`src/rtl/leg_solver.sv`:
```
// Computes floor(sqrt(r^2 - x^2)) for unsigned operands. It squares the inputs with
// shift-and-add, then runs a restoring square root.
module leg_solver #(
    parameter int W = 8
) (
    input  logic         clk,
    input  logic         rst_n,
    input  logic         ena,
    input  logic         start,
    input  logic [W-1:0] r_in,
    input  logic [W-1:0] x_in,
    output logic [W-1:0] y_out,
    output logic         valid,
    output logic         busy,
    output logic         err
);
    localparam int CW = $clog2(W) + 1;
    localparam logic [2*W-1:0] ZERO2 = {(2*W){1'b0}};
    localparam logic [2*W-1:0] BIT_INIT = {{(2*W-1){1'b0}}, 1'b1} << (2*W-2);

    typedef enum logic [2:0] {
        IDLE = 3'd0,
        SQR  = 3'd1,
        SUB  = 3'd2,
        ROOT = 3'd3,
        DONE = 3'd4
    } state_t;

    state_t          state_r, state_s;
    logic [W-1:0]    r_r, x_r;
    logic [2*W-1:0]  acc_r_r, acc_x_r;
    logic [2*W-1:0]  rem_r, res_r, bit_r;
    logic [CW-1:0]   cnt_r;
    logic [W-1:0]    y_r;
    logic            err_r;

    logic [2*W-1:0]  add_r_s, add_x_s;
    logic            lt_s;
    logic [2*W-1:0]  trial_s, rem_s, res_s;
    logic [CW-2:0]   idx_s;

    // Next-state decode; the counter gives SQR one trailing cycle so latency is fixed.
    always_comb begin
        state_s = state_r;
        case (state_r)
            IDLE: begin
                if (start) state_s = SQR;
                else       state_s = IDLE;
            end
            SQR: begin
                if (cnt_r == CW'(W)) state_s = SUB;
                else                 state_s = SQR;
            end
            SUB: begin
                if (lt_s) state_s = DONE;
                else      state_s = ROOT;
            end
            ROOT: begin
                if (cnt_r == CW'(W-1)) state_s = DONE;
                else                   state_s = ROOT;
            end
            DONE:    state_s = IDLE;
            default: state_s = IDLE;
        endcase
    end

    // Shift-and-add partial products and one restoring-root digit step.
    always_comb begin
        idx_s   = cnt_r[CW-2:0];
        add_r_s = ZERO2;
        add_x_s = ZERO2;
        if ((cnt_r < CW'(W)) && r_r[idx_s]) add_r_s = {{W{1'b0}}, r_r} << cnt_r;
        else                                add_r_s = ZERO2;
        if ((cnt_r < CW'(W)) && x_r[idx_s]) add_x_s = {{W{1'b0}}, x_r} << cnt_r;
        else                                add_x_s = ZERO2;
        lt_s    = (acc_r_r < acc_x_r);
        trial_s = res_r | bit_r;
        if (rem_r >= trial_s) begin
            rem_s = rem_r - trial_s;
            res_s = (res_r >> 1) | bit_r;
        end else begin
            rem_s = rem_r;
            res_s = res_r >> 1;
        end
    end

    // State register.
    always_ff @(posedge clk or negedge rst_n) begin
        if (!rst_n)   state_r <= IDLE;
        else if (ena) state_r <= state_s;
    end

    // Datapath registers; everything holds while ena is low.
    always_ff @(posedge clk or negedge rst_n) begin
        if (!rst_n) begin
            r_r     <= {W{1'b0}};
            x_r     <= {W{1'b0}};
            acc_r_r <= ZERO2;
            acc_x_r <= ZERO2;
            rem_r   <= ZERO2;
            res_r   <= ZERO2;
            bit_r   <= ZERO2;
            cnt_r   <= {CW{1'b0}};
            y_r     <= {W{1'b0}};
            err_r   <= 1'b0;
        end else if (ena) begin
            case (state_r)
                IDLE: begin
                    if (start) begin
                        r_r     <= r_in;
                        x_r     <= x_in;
                        acc_r_r <= ZERO2;
                        acc_x_r <= ZERO2;
                        cnt_r   <= {CW{1'b0}};
                    end
                end
                SQR: begin
                    if (cnt_r < CW'(W)) begin
                        acc_r_r <= acc_r_r + add_r_s;
                        acc_x_r <= acc_x_r + add_x_s;
                        cnt_r   <= cnt_r + {{(CW-1){1'b0}}, 1'b1};
                    end
                end
                SUB: begin
                    if (lt_s) begin
                        y_r   <= {W{1'b0}};
                        err_r <= 1'b1;
                    end else begin
                        rem_r <= acc_r_r - acc_x_r;
                        res_r <= ZERO2;
                        bit_r <= BIT_INIT;
                        cnt_r <= {CW{1'b0}};
                    end
                end
                ROOT: begin
                    rem_r <= rem_s;
                    res_r <= res_s;
                    bit_r <= bit_r >> 2;
                    cnt_r <= cnt_r + {{(CW-1){1'b0}}, 1'b1};
                    if (cnt_r == CW'(W-1)) begin
                        y_r   <= res_s[W-1:0];
                        err_r <= 1'b0;
                    end
                end
                default: ;
            endcase
        end
    end

    assign y_out = y_r;
    assign err   = err_r;
    assign valid = (state_r == DONE);
    assign busy  = (state_r != IDLE);

endmodule

```
`config.mk`:
```
export PLATFORM = asap7
export DESIGN_NAME = leg_solver
export DESIGN_NICKNAME = d
export VERILOG_FILES = /design/src/rtl/leg_solver.sv
export SDC_FILE = /design/constraint.sdc
export NUM_CORES = 1
export LEC_CHECK = 0
export BUFFER_PORTS_ARGS = -buffer_cell BUFx2_ASAP7_75t_R
export CORE_UTILIZATION = 25
export CORNER = BC
export CTS_CLUSTER_DIAMETER = 8
export DETAILED_ROUTE_END_ITERATION = 10
export GPL_TIMING_DRIVEN = 1
export HOLD_SLACK_MARGIN = 6.0
export MAX_ROUTING_LAYER = M5
export PLACE_DENSITY_LB_ADDON = 0.3
export SETUP_SLACK_MARGIN = 30.0
export SYNTH_ARGS = -nofsm -noshare
export SYNTH_HDL_FRONTEND = slang
export SYNTH_SLANG_ARGS = --single-unit
```
`constraint.sdc`:
```
# times in ps, capacitances in fF
create_clock -name clk -period 610 [get_ports clk]
set_input_delay 122 -clock clk [delete_from_list [all_inputs] [get_ports clk]]
set_output_delay 122 -clock clk [all_outputs]
set_load 0.5 [all_outputs]
```
`asap7_excerpts/config.mk`:
```
# From asap7/config.mk (excerpt)
# The design's config.mk overrides what is set with ?=.
export DONT_USE_CELLS          = *x1p*_ASAP7* *xp*_ASAP7*
export DONT_USE_CELLS          += SDF* ICG*
export IO_PLACER_H             ?= M4
export IO_PLACER_V             ?= M5
export MIN_ROUTING_LAYER       ?= M2
export MIN_CLK_ROUTING_LAYER   ?= M4
export MAX_ROUTING_LAYER       ?= M7
```
`asap7_excerpts/tech.lef`:
```
# From asap7/lef/asap7_tech_1x_201209.lef (excerpt)
LAYER M1
  TYPE ROUTING ;
  DIRECTION VERTICAL ;
  PITCH 0.036 ;
  WIDTH 0.018 ;
END M1
LAYER M2
  TYPE ROUTING ;
  DIRECTION HORIZONTAL ;
  WIDTH 0.018 ;
  PITCH 0.045 0.036 ;
END M2
LAYER M3
  TYPE ROUTING ;
  DIRECTION VERTICAL ;
  PITCH 0.036 ;
  WIDTH 0.018 ;
END M3
LAYER M4
  TYPE ROUTING ;
  DIRECTION HORIZONTAL ;
  PITCH 0.048 ;
  WIDTH 0.024 ;
END M4
LAYER M5
  TYPE ROUTING ;
  DIRECTION VERTICAL ;
  PITCH 0.048 ;
  WIDTH 0.024 ;
END M5
LAYER M6
  TYPE ROUTING ;
  DIRECTION HORIZONTAL ;
  PITCH 0.064 ;
  WIDTH 0.032 ;
END M6
LAYER M7
  TYPE ROUTING ;
  DIRECTION VERTICAL ;
  PITCH 0.064 ;
  WIDTH 0.032 ;
  TYPE ROUTING ;
  DIRECTION VERTICAL ;
END M7
# From asap7/lef/asap7sc7p5t_28_R_1x_220121a.lef (excerpt)
SITE asap7sc7p5t
  CLASS CORE ;
  SIZE 0.054 BY 0.270 ;
END asap7sc7p5t
```
`asap7_excerpts/setRC.tcl`:
```
# From asap7/setRC.tcl (excerpt)
# kohm/um and fF/um, for estimates until the routed wires are extracted.
set_layer_rc -layer M2 -resistance 4.62311E-02 -capacitance 1.84542E-01
set_layer_rc -layer M3 -resistance 3.63251E-02 -capacitance 1.53955E-01
set_layer_rc -layer M4 -resistance 2.03083E-02 -capacitance 1.89434E-01
set_layer_rc -layer M5 -resistance 1.93005E-02 -capacitance 1.71593E-01
set_layer_rc -layer M6 -resistance 1.18619E-02 -capacitance 1.76146E-01
set_layer_rc -layer M7 -resistance 1.25311E-02 -capacitance 1.47030E-01
set_wire_rc -signal -resistance 3.23151E-02 -capacitance 1.73323E-01
set_wire_rc -clock -resistance 5.13971E-02 -capacitance 1.44549E-01
```
`asap7_excerpts/cells.lib`:
```
/* Excerpt of the cell library that the flow read, with its values unchanged. Cells: for some kinds
   of gate, the type with the most total area after synthesis. It also covers part of the worst
   setup path after synthesis. Some of that path's arcs have their delay table, in full. Of an arc's
   conditions, only those that set its delay on the path are kept. Further tables are examples, with
   their first few index points only. Units and nominal conditions, the same in each file, are given
   once. Everything else is left out. */
/* asap7/lib/NLDM/asap7sc7p5t_AO_RVT_FF_nldm_211120.lib.gz */
library (asap7sc7p5t_AO_RVT_FF_nldm_211120) {
  delay_model : table_lookup;
  capacitive_load_unit (1,ff);
  leakage_power_unit : "1pW";
  time_unit : "1ps";
  voltage_unit : "1V";
  nom_temperature : 0;
  nom_voltage : 0.77;
  operating_conditions (PVT_0P77V_0C) {
    process : 1;
    temperature : 0;
    voltage : 0.77;
  }
  lu_table_template (delay_template_7x7_x1) {
    variable_1 : input_net_transition;
    variable_2 : total_output_net_capacitance;
  }
  cell (AOI22x1_ASAP7_75t_R) {
    area : 0.1458;
    pin (Y) {
      direction : output;
      function : "(!A1 * !B1) + (!A1 * !B2) + (!A2 * !B1) + (!A2 * !B2)";
      max_capacitance : 46.08;
      timing () {
        related_pin : "B1";
        timing_sense : negative_unate;
        timing_type : combinational;
        when : "(!A1 * A2 * B2)";
        cell_rise (delay_template_7x7_x1) {
          index_1 ("5, 10, 20, 40, 80, 160, 320");
          index_2 ("0.72, 1.44, 2.88, 5.76, 11.52, 23.04, 46.08");
          values ( \
            "9.34232, 11.2018, 14.8912, 22.2133, 36.8009, 65.9576, 124.232", \
            "10.5773, 12.4419, 16.1565, 23.4843, 38.0849, 67.2345, 125.506", \
            "12.6833, 14.7445, 18.5666, 25.919, 40.5605, 69.7444, 128.025", \
            "15.7451, 18.2002, 22.6703, 30.6027, 45.394, 74.5729, 132.813", \
            "20.14, 23.2298, 28.5392, 38.1786, 54.736, 84.2005, 142.739", \
            "26.7339, 30.5944, 37.344, 49.2825, 68.9387, 102.392, 162.352", \
            "37.0937, 41.9994, 50.633, 65.3284, 90.0051, 130.043, 198.994" \
          );
        }
      }
    }
    pin (A1) {
      direction : input;
      capacitance : 1.19891;
    }
    pin (A2) {
      direction : input;
      capacitance : 1.33496;
    }
    pin (B1) {
      direction : input;
      capacitance : 1.10319;
    }
    pin (B2) {
      direction : input;
      capacitance : 1.24856;
    }
  }
}
/* asap7/lib/NLDM/asap7sc7p5t_OA_RVT_FF_nldm_211120.lib.gz */
library (asap7sc7p5t_OA_RVT_FF_nldm_211120) {
  lu_table_template (delay_template_7x7_x1) {
    variable_1 : input_net_transition;
    variable_2 : total_output_net_capacitance;
  }
  cell (OA31x2_ASAP7_75t_R) {
    area : 0.2187;
    pin (Y) {
      direction : output;
      function : "(A1 * B1) + (A2 * B1) + (A3 * B1)";
      max_capacitance : 92.16;
      timing () {
        related_pin : "A1";
        timing_sense : positive_unate;
        timing_type : combinational;
        cell_rise (delay_template_7x7_x1) {
          index_1 ("5, 10, 20, 40, 80, 160, 320");
          index_2 ("1.44, 2.88, 5.76, 11.52, 23.04, 46.08, 92.16");
          values ( \
            "21.0511, 23.8419, 28.512, 36.7296, 52.238, 82.7789, 143.637", \
            "22.3755, 25.1763, 29.8385, 38.0545, 53.5683, 84.1128, 144.973", \
            "25.3348, 28.122, 32.7643, 41.0009, 56.5075, 87.0541, 147.914", \
            "30.8592, 33.5804, 38.0418, 46.3204, 61.8335, 92.373, 153.235", \
            "38.2093, 41.0814, 45.8251, 54.1132, 69.7657, 100.368, 161.205", \
            "48.9583, 52.0288, 56.8919, 65.2259, 80.7966, 111.488, 172.451", \
            "64.2234, 67.7271, 72.8456, 81.3841, 97.205, 127.558, 188.547" \
          );
        }
      }
    }
    pin (A1) {
      direction : input;
      capacitance : 0.976859;
    }
    pin (A2) {
      direction : input;
      capacitance : 0.981166;
    }
    pin (A3) {
      direction : input;
      capacitance : 1.15869;
    }
    pin (B1) {
      direction : input;
      capacitance : 0.556164;
    }
  }
}
/* asap7/lib/NLDM/asap7sc7p5t_SIMPLE_RVT_FF_nldm_211120.lib.gz */
library (asap7sc7p5t_SIMPLE_RVT_FF_nldm_250407) {
  lu_table_template (delay_template_7x7) {
    variable_1 : input_net_transition;
    variable_2 : total_output_net_capacitance;
  }
  cell (AND2x2_ASAP7_75t_R) {
    area : 0.08748;
    pin (Y) {
      direction : output;
      function : "(A * B)";
      max_capacitance : 92.16;
      timing () {
        related_pin : "A";
        timing_sense : positive_unate;
        timing_type : combinational;
        cell_rise (delay_template_7x7) {
          index_1 ("5, 10, 20, 40, 80, 160, 320");
          index_2 ("1.44, 2.88, 5.76, 11.52, 23.04, 46.08, 92.16");
          values ( \
            "14.6598, 17.17, 21.5001, 29.4075, 44.7369, 75.1888, 135.979", \
            "15.6383, 18.1461, 22.4705, 30.3905, 45.7243, 76.1816, 136.974", \
            "17.3846, 19.9057, 24.2429, 32.1739, 47.51, 77.9639, 138.773", \
            "19.8962, 22.4671, 26.8813, 34.9042, 50.2666, 80.7151, 141.524", \
            "23.2849, 25.939, 30.4172, 38.4643, 53.8928, 84.4278, 145.21", \
            "27.1954, 30.0272, 34.6335, 42.7842, 58.2199, 88.7112, 149.591", \
            "30.6448, 33.8535, 38.8418, 47.1981, 62.8445, 93.355, 154.276" \
          );
        }
      }
    }
    pin (A) {
      direction : input;
      capacitance : 0.565527;
    }
    pin (B) {
      direction : input;
      capacitance : 0.577011;
    }
  }
  cell (NAND2x1_ASAP7_75t_R) {
    area : 0.08748;
    cell_leakage_power : 73.0228;
    leakage_power () {
      value : 73.0228;
    }
    pin (Y) {
      direction : output;
      function : "(!A) + (!B)";
      max_capacitance : 46.08;
    }
    pin (A) {
      direction : input;
      capacitance : 1.07898;
    }
    pin (B) {
      direction : input;
      capacitance : 1.08055;
    }
  }
  cell (XNOR2x2_ASAP7_75t_R) {
    area : 0.16038;
    cell_leakage_power : 154.365;
    leakage_power () {
      value : 154.365;
    }
    pin (Y) {
      direction : output;
      function : "(A * B) + (!A * !B)";
      max_capacitance : 92.16;
    }
    pin (A) {
      direction : input;
      capacitance : 1.08224;
    }
    pin (B) {
      direction : input;
      capacitance : 1.01434;
    }
  }
}
/* asap7/lib/NLDM/asap7sc7p5t_SEQ_RVT_FF_nldm_220123.lib */
library (asap7sc7p5t_SEQ_RVT_FF_nldm_220123) {
  power_lut_template (passive_power_template_7x1) {
    variable_1 : input_transition_time;
  }
  cell (DFFASRHQNx1_ASAP7_75t_R) {
    area : 0.37908;
    leakage_power () {
      value : 190.671;
    }
    pin (QN) {
      direction : output;
      function : "IQN";
      max_capacitance : 46.08;
    }
    pin (CLK) {
      direction : input;
      capacitance : 0.503152;
      internal_power () {
        when : "(!D * !RESETN * !SETN * !QN)";
        rise_power (passive_power_template_7x1) {
          index_1 ("5, 10, 20");
          values ( \
            "0.3345, 0.32966, 0.324972" \
          );
        }
      }
    }
    pin (D) {
      direction : input;
      capacitance : 0.623429;
    }
    pin (RESETN) {
      direction : input;
      capacitance : 0.802909;
    }
    pin (SETN) {
      direction : input;
      capacitance : 1.16446;
    }
    ff (IQN,IQNN) {
      clear : "!SETN";
      clocked_on : "CLK";
      next_state : "!D";
      preset : "!RESETN";
    }
  }
}
```
* Yosys cells after proc, flatten, opt, wreduce, memory -nomap -nowiden *
Cells that the tools add are included.

word-level totals
  register bits after elaboration = 112
  bits in latches = 0
  memory bits (writable) = 0
  ROM bits = 0
  input port bits = 20
  output and inout port bits = 11
  word-level logic and storage cells = 83
  memories = 0

operators by class
  add/subtract/negate cells = 5
  $mul = 0
  divide/modulo/power cells = 0
  $lt $le $gt $ge = 4
  equality and inequality tests = 12
  shift operators = 2
  muxes and demuxes = 34
  bitwise gates (word level) = 2
  reductions and logical operators = 13

operator list
  kind                                           number
  2-to-1 mux 16 bit                              10
  case mux 16 bit (2 select lines)               5
  adder 16 bit                                   2
  << shifter 8 x 4 -> 16 bit                     2
  subtractor 16 bit                              2
  greater-or-equal comparator 16 bit             1
  < comparator 16 bit                            1
  2-to-1 mux 8 bit                               2
  bitwise OR 15 x 16 -> 16 bit                   1
  bitwise OR 16 bit                              1
  case mux 4 bit (4 select lines)                1
  case mux 8 bit (2 select lines)                1
  2-to-1 mux 4 bit                               3
  != test 2 bit, second input constant           6
  case mux 3 bit (4 select lines)                1
  AND reduction 4 bit                            3
  binary-select mux 1 bit (select 3 bit)         2
  == test 3 x 2 -> 1 bit, second input constant  2
  2-to-1 mux 3 bit                               2
  AND reduction 3 bit                            2
  2-to-1 mux 1 bit                               5
  AND reduction 5 bit                            1
  adder 4 x 1 -> 4 bit, second input constant    1
  == test 4 x 3 -> 1 bit, second input constant  1
  12 further kinds                               14

* Longest topological paths before layout *
  depth in word-level cells = 7
  mapped depth = 16

* Worst setup path after synthesis *
No wires, ideal clock.

  path kind = register to register
  from = register cnt_r[1]
  to = register acc_r_r[12]
  library setup time = 14.6 ps
  arrival = 338.1 ps
  data required time = 595.4 ps
  path slack = 257.3 ps
  cell stages (with the launch flop) = 17
  path buffers = 1
  cells stage by stage = DFFASRHQNx1 BUFx2 AND2x2 NAND2x1 OR4x1 INVx1 FAx1 INVx1 OA31x2 OAI21x1 AOI22x1 OA211x2 OA211x2 AO21x1 AND4x1 AO21x1 OA22x2

between the ends
  word-level cells in the longest chain between the ends = 7
  elaborated cells between the ends (all ways) = 11
  those cells by class = add/sub: 1; order compare: 1; eq/ne: 1; shift: 1; mux: 5; reduce/logical: 2

ends and longest elaborated chain
  item                                    line  text
  start: declaration                      33    logic [CW-1:0] cnt_r;
  start signal: assignment                103   cnt_r <= {CW{1'b0}};
  start signal: assignment                114   cnt_r <= {CW{1'b0}};
  start signal: assignment                121   cnt_r <= cnt_r + {{(CW-1){1'b0}}, 1'b1};
  binary-select mux 1 bit (select 3 bit)  72    if ((cnt_r < CW'(W)) && r_r[idx_s]) add_r_s = {{W{1'b0}}, r_r} << cnt_r;
  2-to-1 mux 1 bit (not written as such)  72
  logical AND 1 bit                       72
  2-to-1 mux 16 bit                       72
  adder 16 bit                            119   acc_r_r <= acc_r_r + add_r_s;
  2-to-1 mux 16 bit                       118   if (cnt_r < CW'(W)) begin
  case mux 16 bit (2 select lines)        107   case (state_r)
  end signal: assignment                  119
  end: declaration                        31    logic [2*W-1:0] acc_r_r, acc_x_r;

Several ways; a longest one is shown, not always the timed one. The select of a mux whose other input is x is not followed.
A chain may end at the register's enable or synchronous reset.

* Final worst setup path *
  from = register cnt_r[1]
  to = register acc_x_r[12]

between the ends
  word-level cells in the longest chain between the ends = 7
  elaborated cells between the ends (all ways) = 11
  those cells by class = add/sub: 1; order compare: 1; eq/ne: 1; shift: 1; mux: 5; reduce/logical: 2

ends and longest elaborated chain
  item                                    line  text
  binary-select mux 1 bit (select 3 bit)  74    if ((cnt_r < CW'(W)) && x_r[idx_s]) add_x_s = {{W{1'b0}}, x_r} << cnt_r;
  2-to-1 mux 1 bit (not written as such)  74
  logical AND 1 bit                       74
  2-to-1 mux 16 bit                       74
  adder 16 bit                            120   acc_x_r <= acc_x_r + add_x_s;
  2-to-1 mux 16 bit                       118
  case mux 16 bit (2 select lines)        107
  end signal: assignment                  120
  end: declaration                        31

Several ways; a longest one is shown, not always the timed one. The select of a mux whose other input is x is not followed.

* Use of the excerpt's cells after synthesis *
instances and area
  cell                           number  area (um2)
  DFFASRHQNx1                    103     39.045
  XNOR2x2                        62      9.944
  NAND2x1                        91      7.961
  AND2x2                         70      6.124
  AOI22x1                        8       1.166
  OA31x2                         2       0.437
  types not in the excerpt (44)  761     77.755
  total                          1,097   142.432

* Slew, load and delay along the worst setup path after synthesis *
No wires, ideal clock.

start of the path
  path kind = register to register
  launch clock arrival = 0.0 ps

arc by arc
  cell         pins       edge in and out  slew at the input (ps)  fanout  output load (fF)  cell delay (ps)
  DFFASRHQNx1  CLK -> QN  rise -> rise     0.0                     4       2.97              45.1
  BUFx2        A -> Y     rise -> rise     27.9                    10      6.54              26.1
  AND2x2       A -> Y     rise -> rise     22.6                    9       6.56              25.7
  NAND2x1      B -> Y     rise -> fall     23.4                    2       1.28              9.8
  OR4x1        D -> Y     fall -> fall     12.7                    2       1.76              30.6
  INVx1        A -> Y     fall -> rise     15.6                    1       1.65              10.9
  FAx1         CI -> CON  rise -> fall     13.9                    2       1.34              16.2
  INVx1        A -> Y     fall -> rise     24.2                    3       3.27              18.3
  OA31x2       A1 -> Y    rise -> rise     24.5                    1       1.38              26.5
  OAI21x1      B -> Y     rise -> fall     9.7                     1       1.10              8.5
  AOI22x1      B1 -> Y    fall -> rise     11.2                    2       1.14              11.9
  OA211x2      A2 -> Y    rise -> rise     22.9                    2       1.10              22.9
  OA211x2      A1 -> Y    rise -> rise     9.2                     3       2.38              22.4
  AO21x1       B -> Y     rise -> rise     13.2                    2       1.24              14.1
  AND4x1       D -> Y     rise -> rise     11.1                    1       0.63              21.9
  AO21x1       B -> Y     rise -> rise     10.5                    1       0.56              11.5
  OA22x2       B1 -> Y    rise -> rise     7.1                     1       0.62              15.8

at the end point
  arrival = 338.1 ps
  data required time = 595.4 ps
  path slack = 257.3 ps

==> results.yml <==
power:
  p_clk_share_pct: 7.3
  p_switching_mw: 1.23
  ir_worst_vdd_mv: 3.29
  swShare_pct: 45.4
  p_per_area_mw_per_mm2: 17700
  p_int_mw: 1.47
  combPwrFrac_pct: 71.8
  p_total_mw: 2.70
  power_leakage_nw: 88.6
  sequentialPowerShare_pct: 20.9
detailed_routing:
  num_vias: 10400
  first_pass_iters: 4
  routed_wl_um: 3350
  remaining_drc_errors: 0
  drt_iter0_drc: 264
  post_drt_wl_per_cell_um: 2.45
  postRouteAntennaNets: 0
  viasPerCell: 7.63
layout:
  final_nets: 1212
  areaGrowthSynthToFinish_pct: 6.95
  drive_above_1_share_pct: 33.6
  antenna_cells: 0
  finish.utilization_pct: 26.9
clock_tree:
  htree_num_levels: 3
  cts_sinks: 103
  cts_buffer_depth: 2
  cts_resized: 0
  numCtsBuffers: 9
  cts-root-buf: "BUFx8"
  cts_hold_buf: 0
  path_clk_slew_ps: 17
  cts_tree: "built"
  clock_latency_ps: 46
  cts_setup_buffers: 0
flow_run:
  cap_violations: 0
global_route:
  grt_pass1_wl_um: 5100
  grt_use_m3_pct: 11.7
  grt_use_m4_pct: 1.18
  top_usage_layer: "M2"
  grt_max_degree: 91
  grt_usage_pct: 7.80
  overflow: 0
  grt_pass1_vias: 9201
  gr-usage-m2_pct: 15.5
floorplan:
  placementRows: 88
  die_height_um: 25.9
  start_util_pct: 25.2
  ioPinCount: 31
  dieArea_um2: 669
  fp.dieW_um: 25.9
  core_region_area_um2: 566
worst_hold_path:
  hold_class: "flip-flop to flip-flop"
  hold_start: "acc_x_r[1]"
synth:
  synth.avg_cell_area_um2: 0.130
  synth_most_common_cell: "DFFASRHQNx1"
  synth_top_cell_by_area: "DFFASRHQNx1"
  ys_types: 50
  synth-seq-cells: 103
  synth_area_leaders: "DFFASRHQNx1 (27%), XNOR2x2 (7.0%), NAND2x1 (5.6%)"
  ys.flop_type: "DFFASRHQNx1"
  yosys_warnings: 1
  async_flop_share_pct: 100
  syn_area_um2: 142
  synth.top_cell.area_share_pct: 27.4
  ys_seq_area_share_pct: 27.4
  netlist_instances: 1097
  netlist_top_cells_count: "DFFASRHQNx1 (103), INVx1 (93), NAND2x1 (91)"
placed_design:
  io_buffers: 30
  place.gp.congestion: 0.638
  place_hpwl_um: 2550
timing:
  finalSetupViolations: 0
  finClkSkew_ps: 3.92
  post-route-period-util_pct: 73.2
  maxSlewViolCount: 0
  rsz0062_at_grt: "no"
  fmax_ghz: 2.24
  period_needed_ps: 447
  tns_ps: 0
  relSlewSlack_pct: 30.6
  hold_viol: 0
  worst_pin_slew_ps: 222
critical_path:
  setup.worst_path.end_class: "flip-flop"
  rr_endpoint: "acc_x_r[12]"
  cpMostUsedCell: "AO21x1"
  cpPeakStageDelay_ps: 97
  worstPathRequired_ps: 642
  crit_type: "flip-flop to flip-flop"
  start_kind: "flip-flop"
  path_buf_inv: 1
  r2r-start: "cnt_r[1]"
  crit_fanout: 22
  cp.depth: 11
  reg2reg_depth: 11
  crit_family: "simple AND/OR/NAND/NOR gates"
  cp-endpoint: "acc_x_r[12]"
  crit_slowest_cell: "DFFASRHQNx1"
  r2r_setup_slack_ps: 163
  cp-startpoint: "cnt_r[1]"
  cp_data_arrival_time_ps: 479
  crit_chain: "INVx1, AND3x1, AO21x1, OR2x2, AND2x2, XNOR2x2, AO32x1, AO21x1, AND5x1, AO21x1, OA22x2"
outcome:
  status: "complete, no violations"
==> final cells by class <==
type | instances | area, um^2
multi-input combinational | 840 | 94.0
clock inverter | 5 | 0.758
tap | 176 | 5.13
tie | 103 | 4.51
clock buffer | 11 | 1.98
timing repair buffer | 35 | 2.74
fill | 2565 | 413
inverter | 94 | 4.16
sequential | 103 | 39.0
==> routing by layer <==
layer,up-vias,wire (um)
M7,-,0
M6,0,0
M5,0,30
M4,19,190
M3,399,1610
M2,6098,1530
M1,3908,-
==> power groups by stage <==
| stage | logic (mW) | registers [mW] | clock network (mW) |
|---|---|---|---|
| finish | 1.94 | 0.565 | 0.197 |
| floorplan | 1.85 | 0.499 | 0 |
| detailed placement | 1.94 | 0.571 | 0 |
| global placement | 1.93 | 0.570 | 0 |
| CTS | 1.94 | 0.565 | 0.201 |
| global route | 2.02 | 0.576 | 0.208 |
==> cell usage in the layout (no fill, tap or decap), types with 12 or more instances in the layout <==
cell type    synthesis  routed
AOI21x1             33      33
OAI22x1             12      12
NAND2x1             91      91
OA21x2              56      56
AND4x1              14      14
OR3x1               41      41
BUFx2               41      30
OA211x2             42      42
TIEHIx1              1     103
INVx1               93      93
DFFASRHQNx1        103     103
OAI21x1             45      45
AO21x1              89      89
OR2x2               21      21
XNOR2x2             62      62
NOR2x1              37      37
XOR2x2              19      19
AO22x1              22      22
AND2x2              70      70
AND3x1              40      40
MAJx2               48      48
==> cell families after synthesis <==
family          count (synthesis)  share of synthesized area [%]
compound gates                356                           28.8
simple gates                  342                           21.9
buf+inv                       153                           6.55
flops                         103                           27.4
xor+xnor                       88                           9.98
fa+ha+maj                      54                           5.28
other cells                     1                         0.0307
==> how the worst min path moves through the flow <==
stage / endpoint / slack, ps / cells after the start
final: acc_x_r[1] / 40 / 1
after global routing: acc_x_r[1] / 41 / 1
after CTS: acc_x_r[1] / 40 / 1
after detailed placement: acc_x_r[1] / 39 / 1
after global placement: acc_x_r[1] / 39 / 1
after floorplan: acc_x_r[1] / 38 / 1
==> worst reg2reg max path, stage delays in order (launching register included) <==
cell and delay (ps):
DFFASRHQNx1 97, INVx1 76, AND3x1 39, AO21x1 34
OR2x2 35, AND2x2 19, XNOR2x2 23, AO32x1 26
AO21x1 24, AND5x1 32, AO21x1 13, OA22x2 16
==> sequential cells by signal (all words and copies together) (netlist names) <==
| name | count |
|---|---|
| acc_r_r | 16 |
| acc_x_r | 16 |
| rem_r | 16 |
| res_r | 15 |
| bit_r | 8 |
| r_r | 8 |
| x_r | 8 |
| y_out | 8 |
| cnt_r | 4 |
| state_r | 3 |
| err | 1 |
==> per-stage QoR <==
stage	setup WS (ps)	std cells	instance area (um^2)	hold WS, ps
after floorplan	257	1199	147	37.7
after global placement	176	1351	150	39.3
after detailed placement	168	1351	150	39.0
after CTS	166	1367	152	39.6
after global routing	148	1367	152	40.8
final	163	1367	152	39.5
Note: power is estimated with default switching activity, not from simulation.
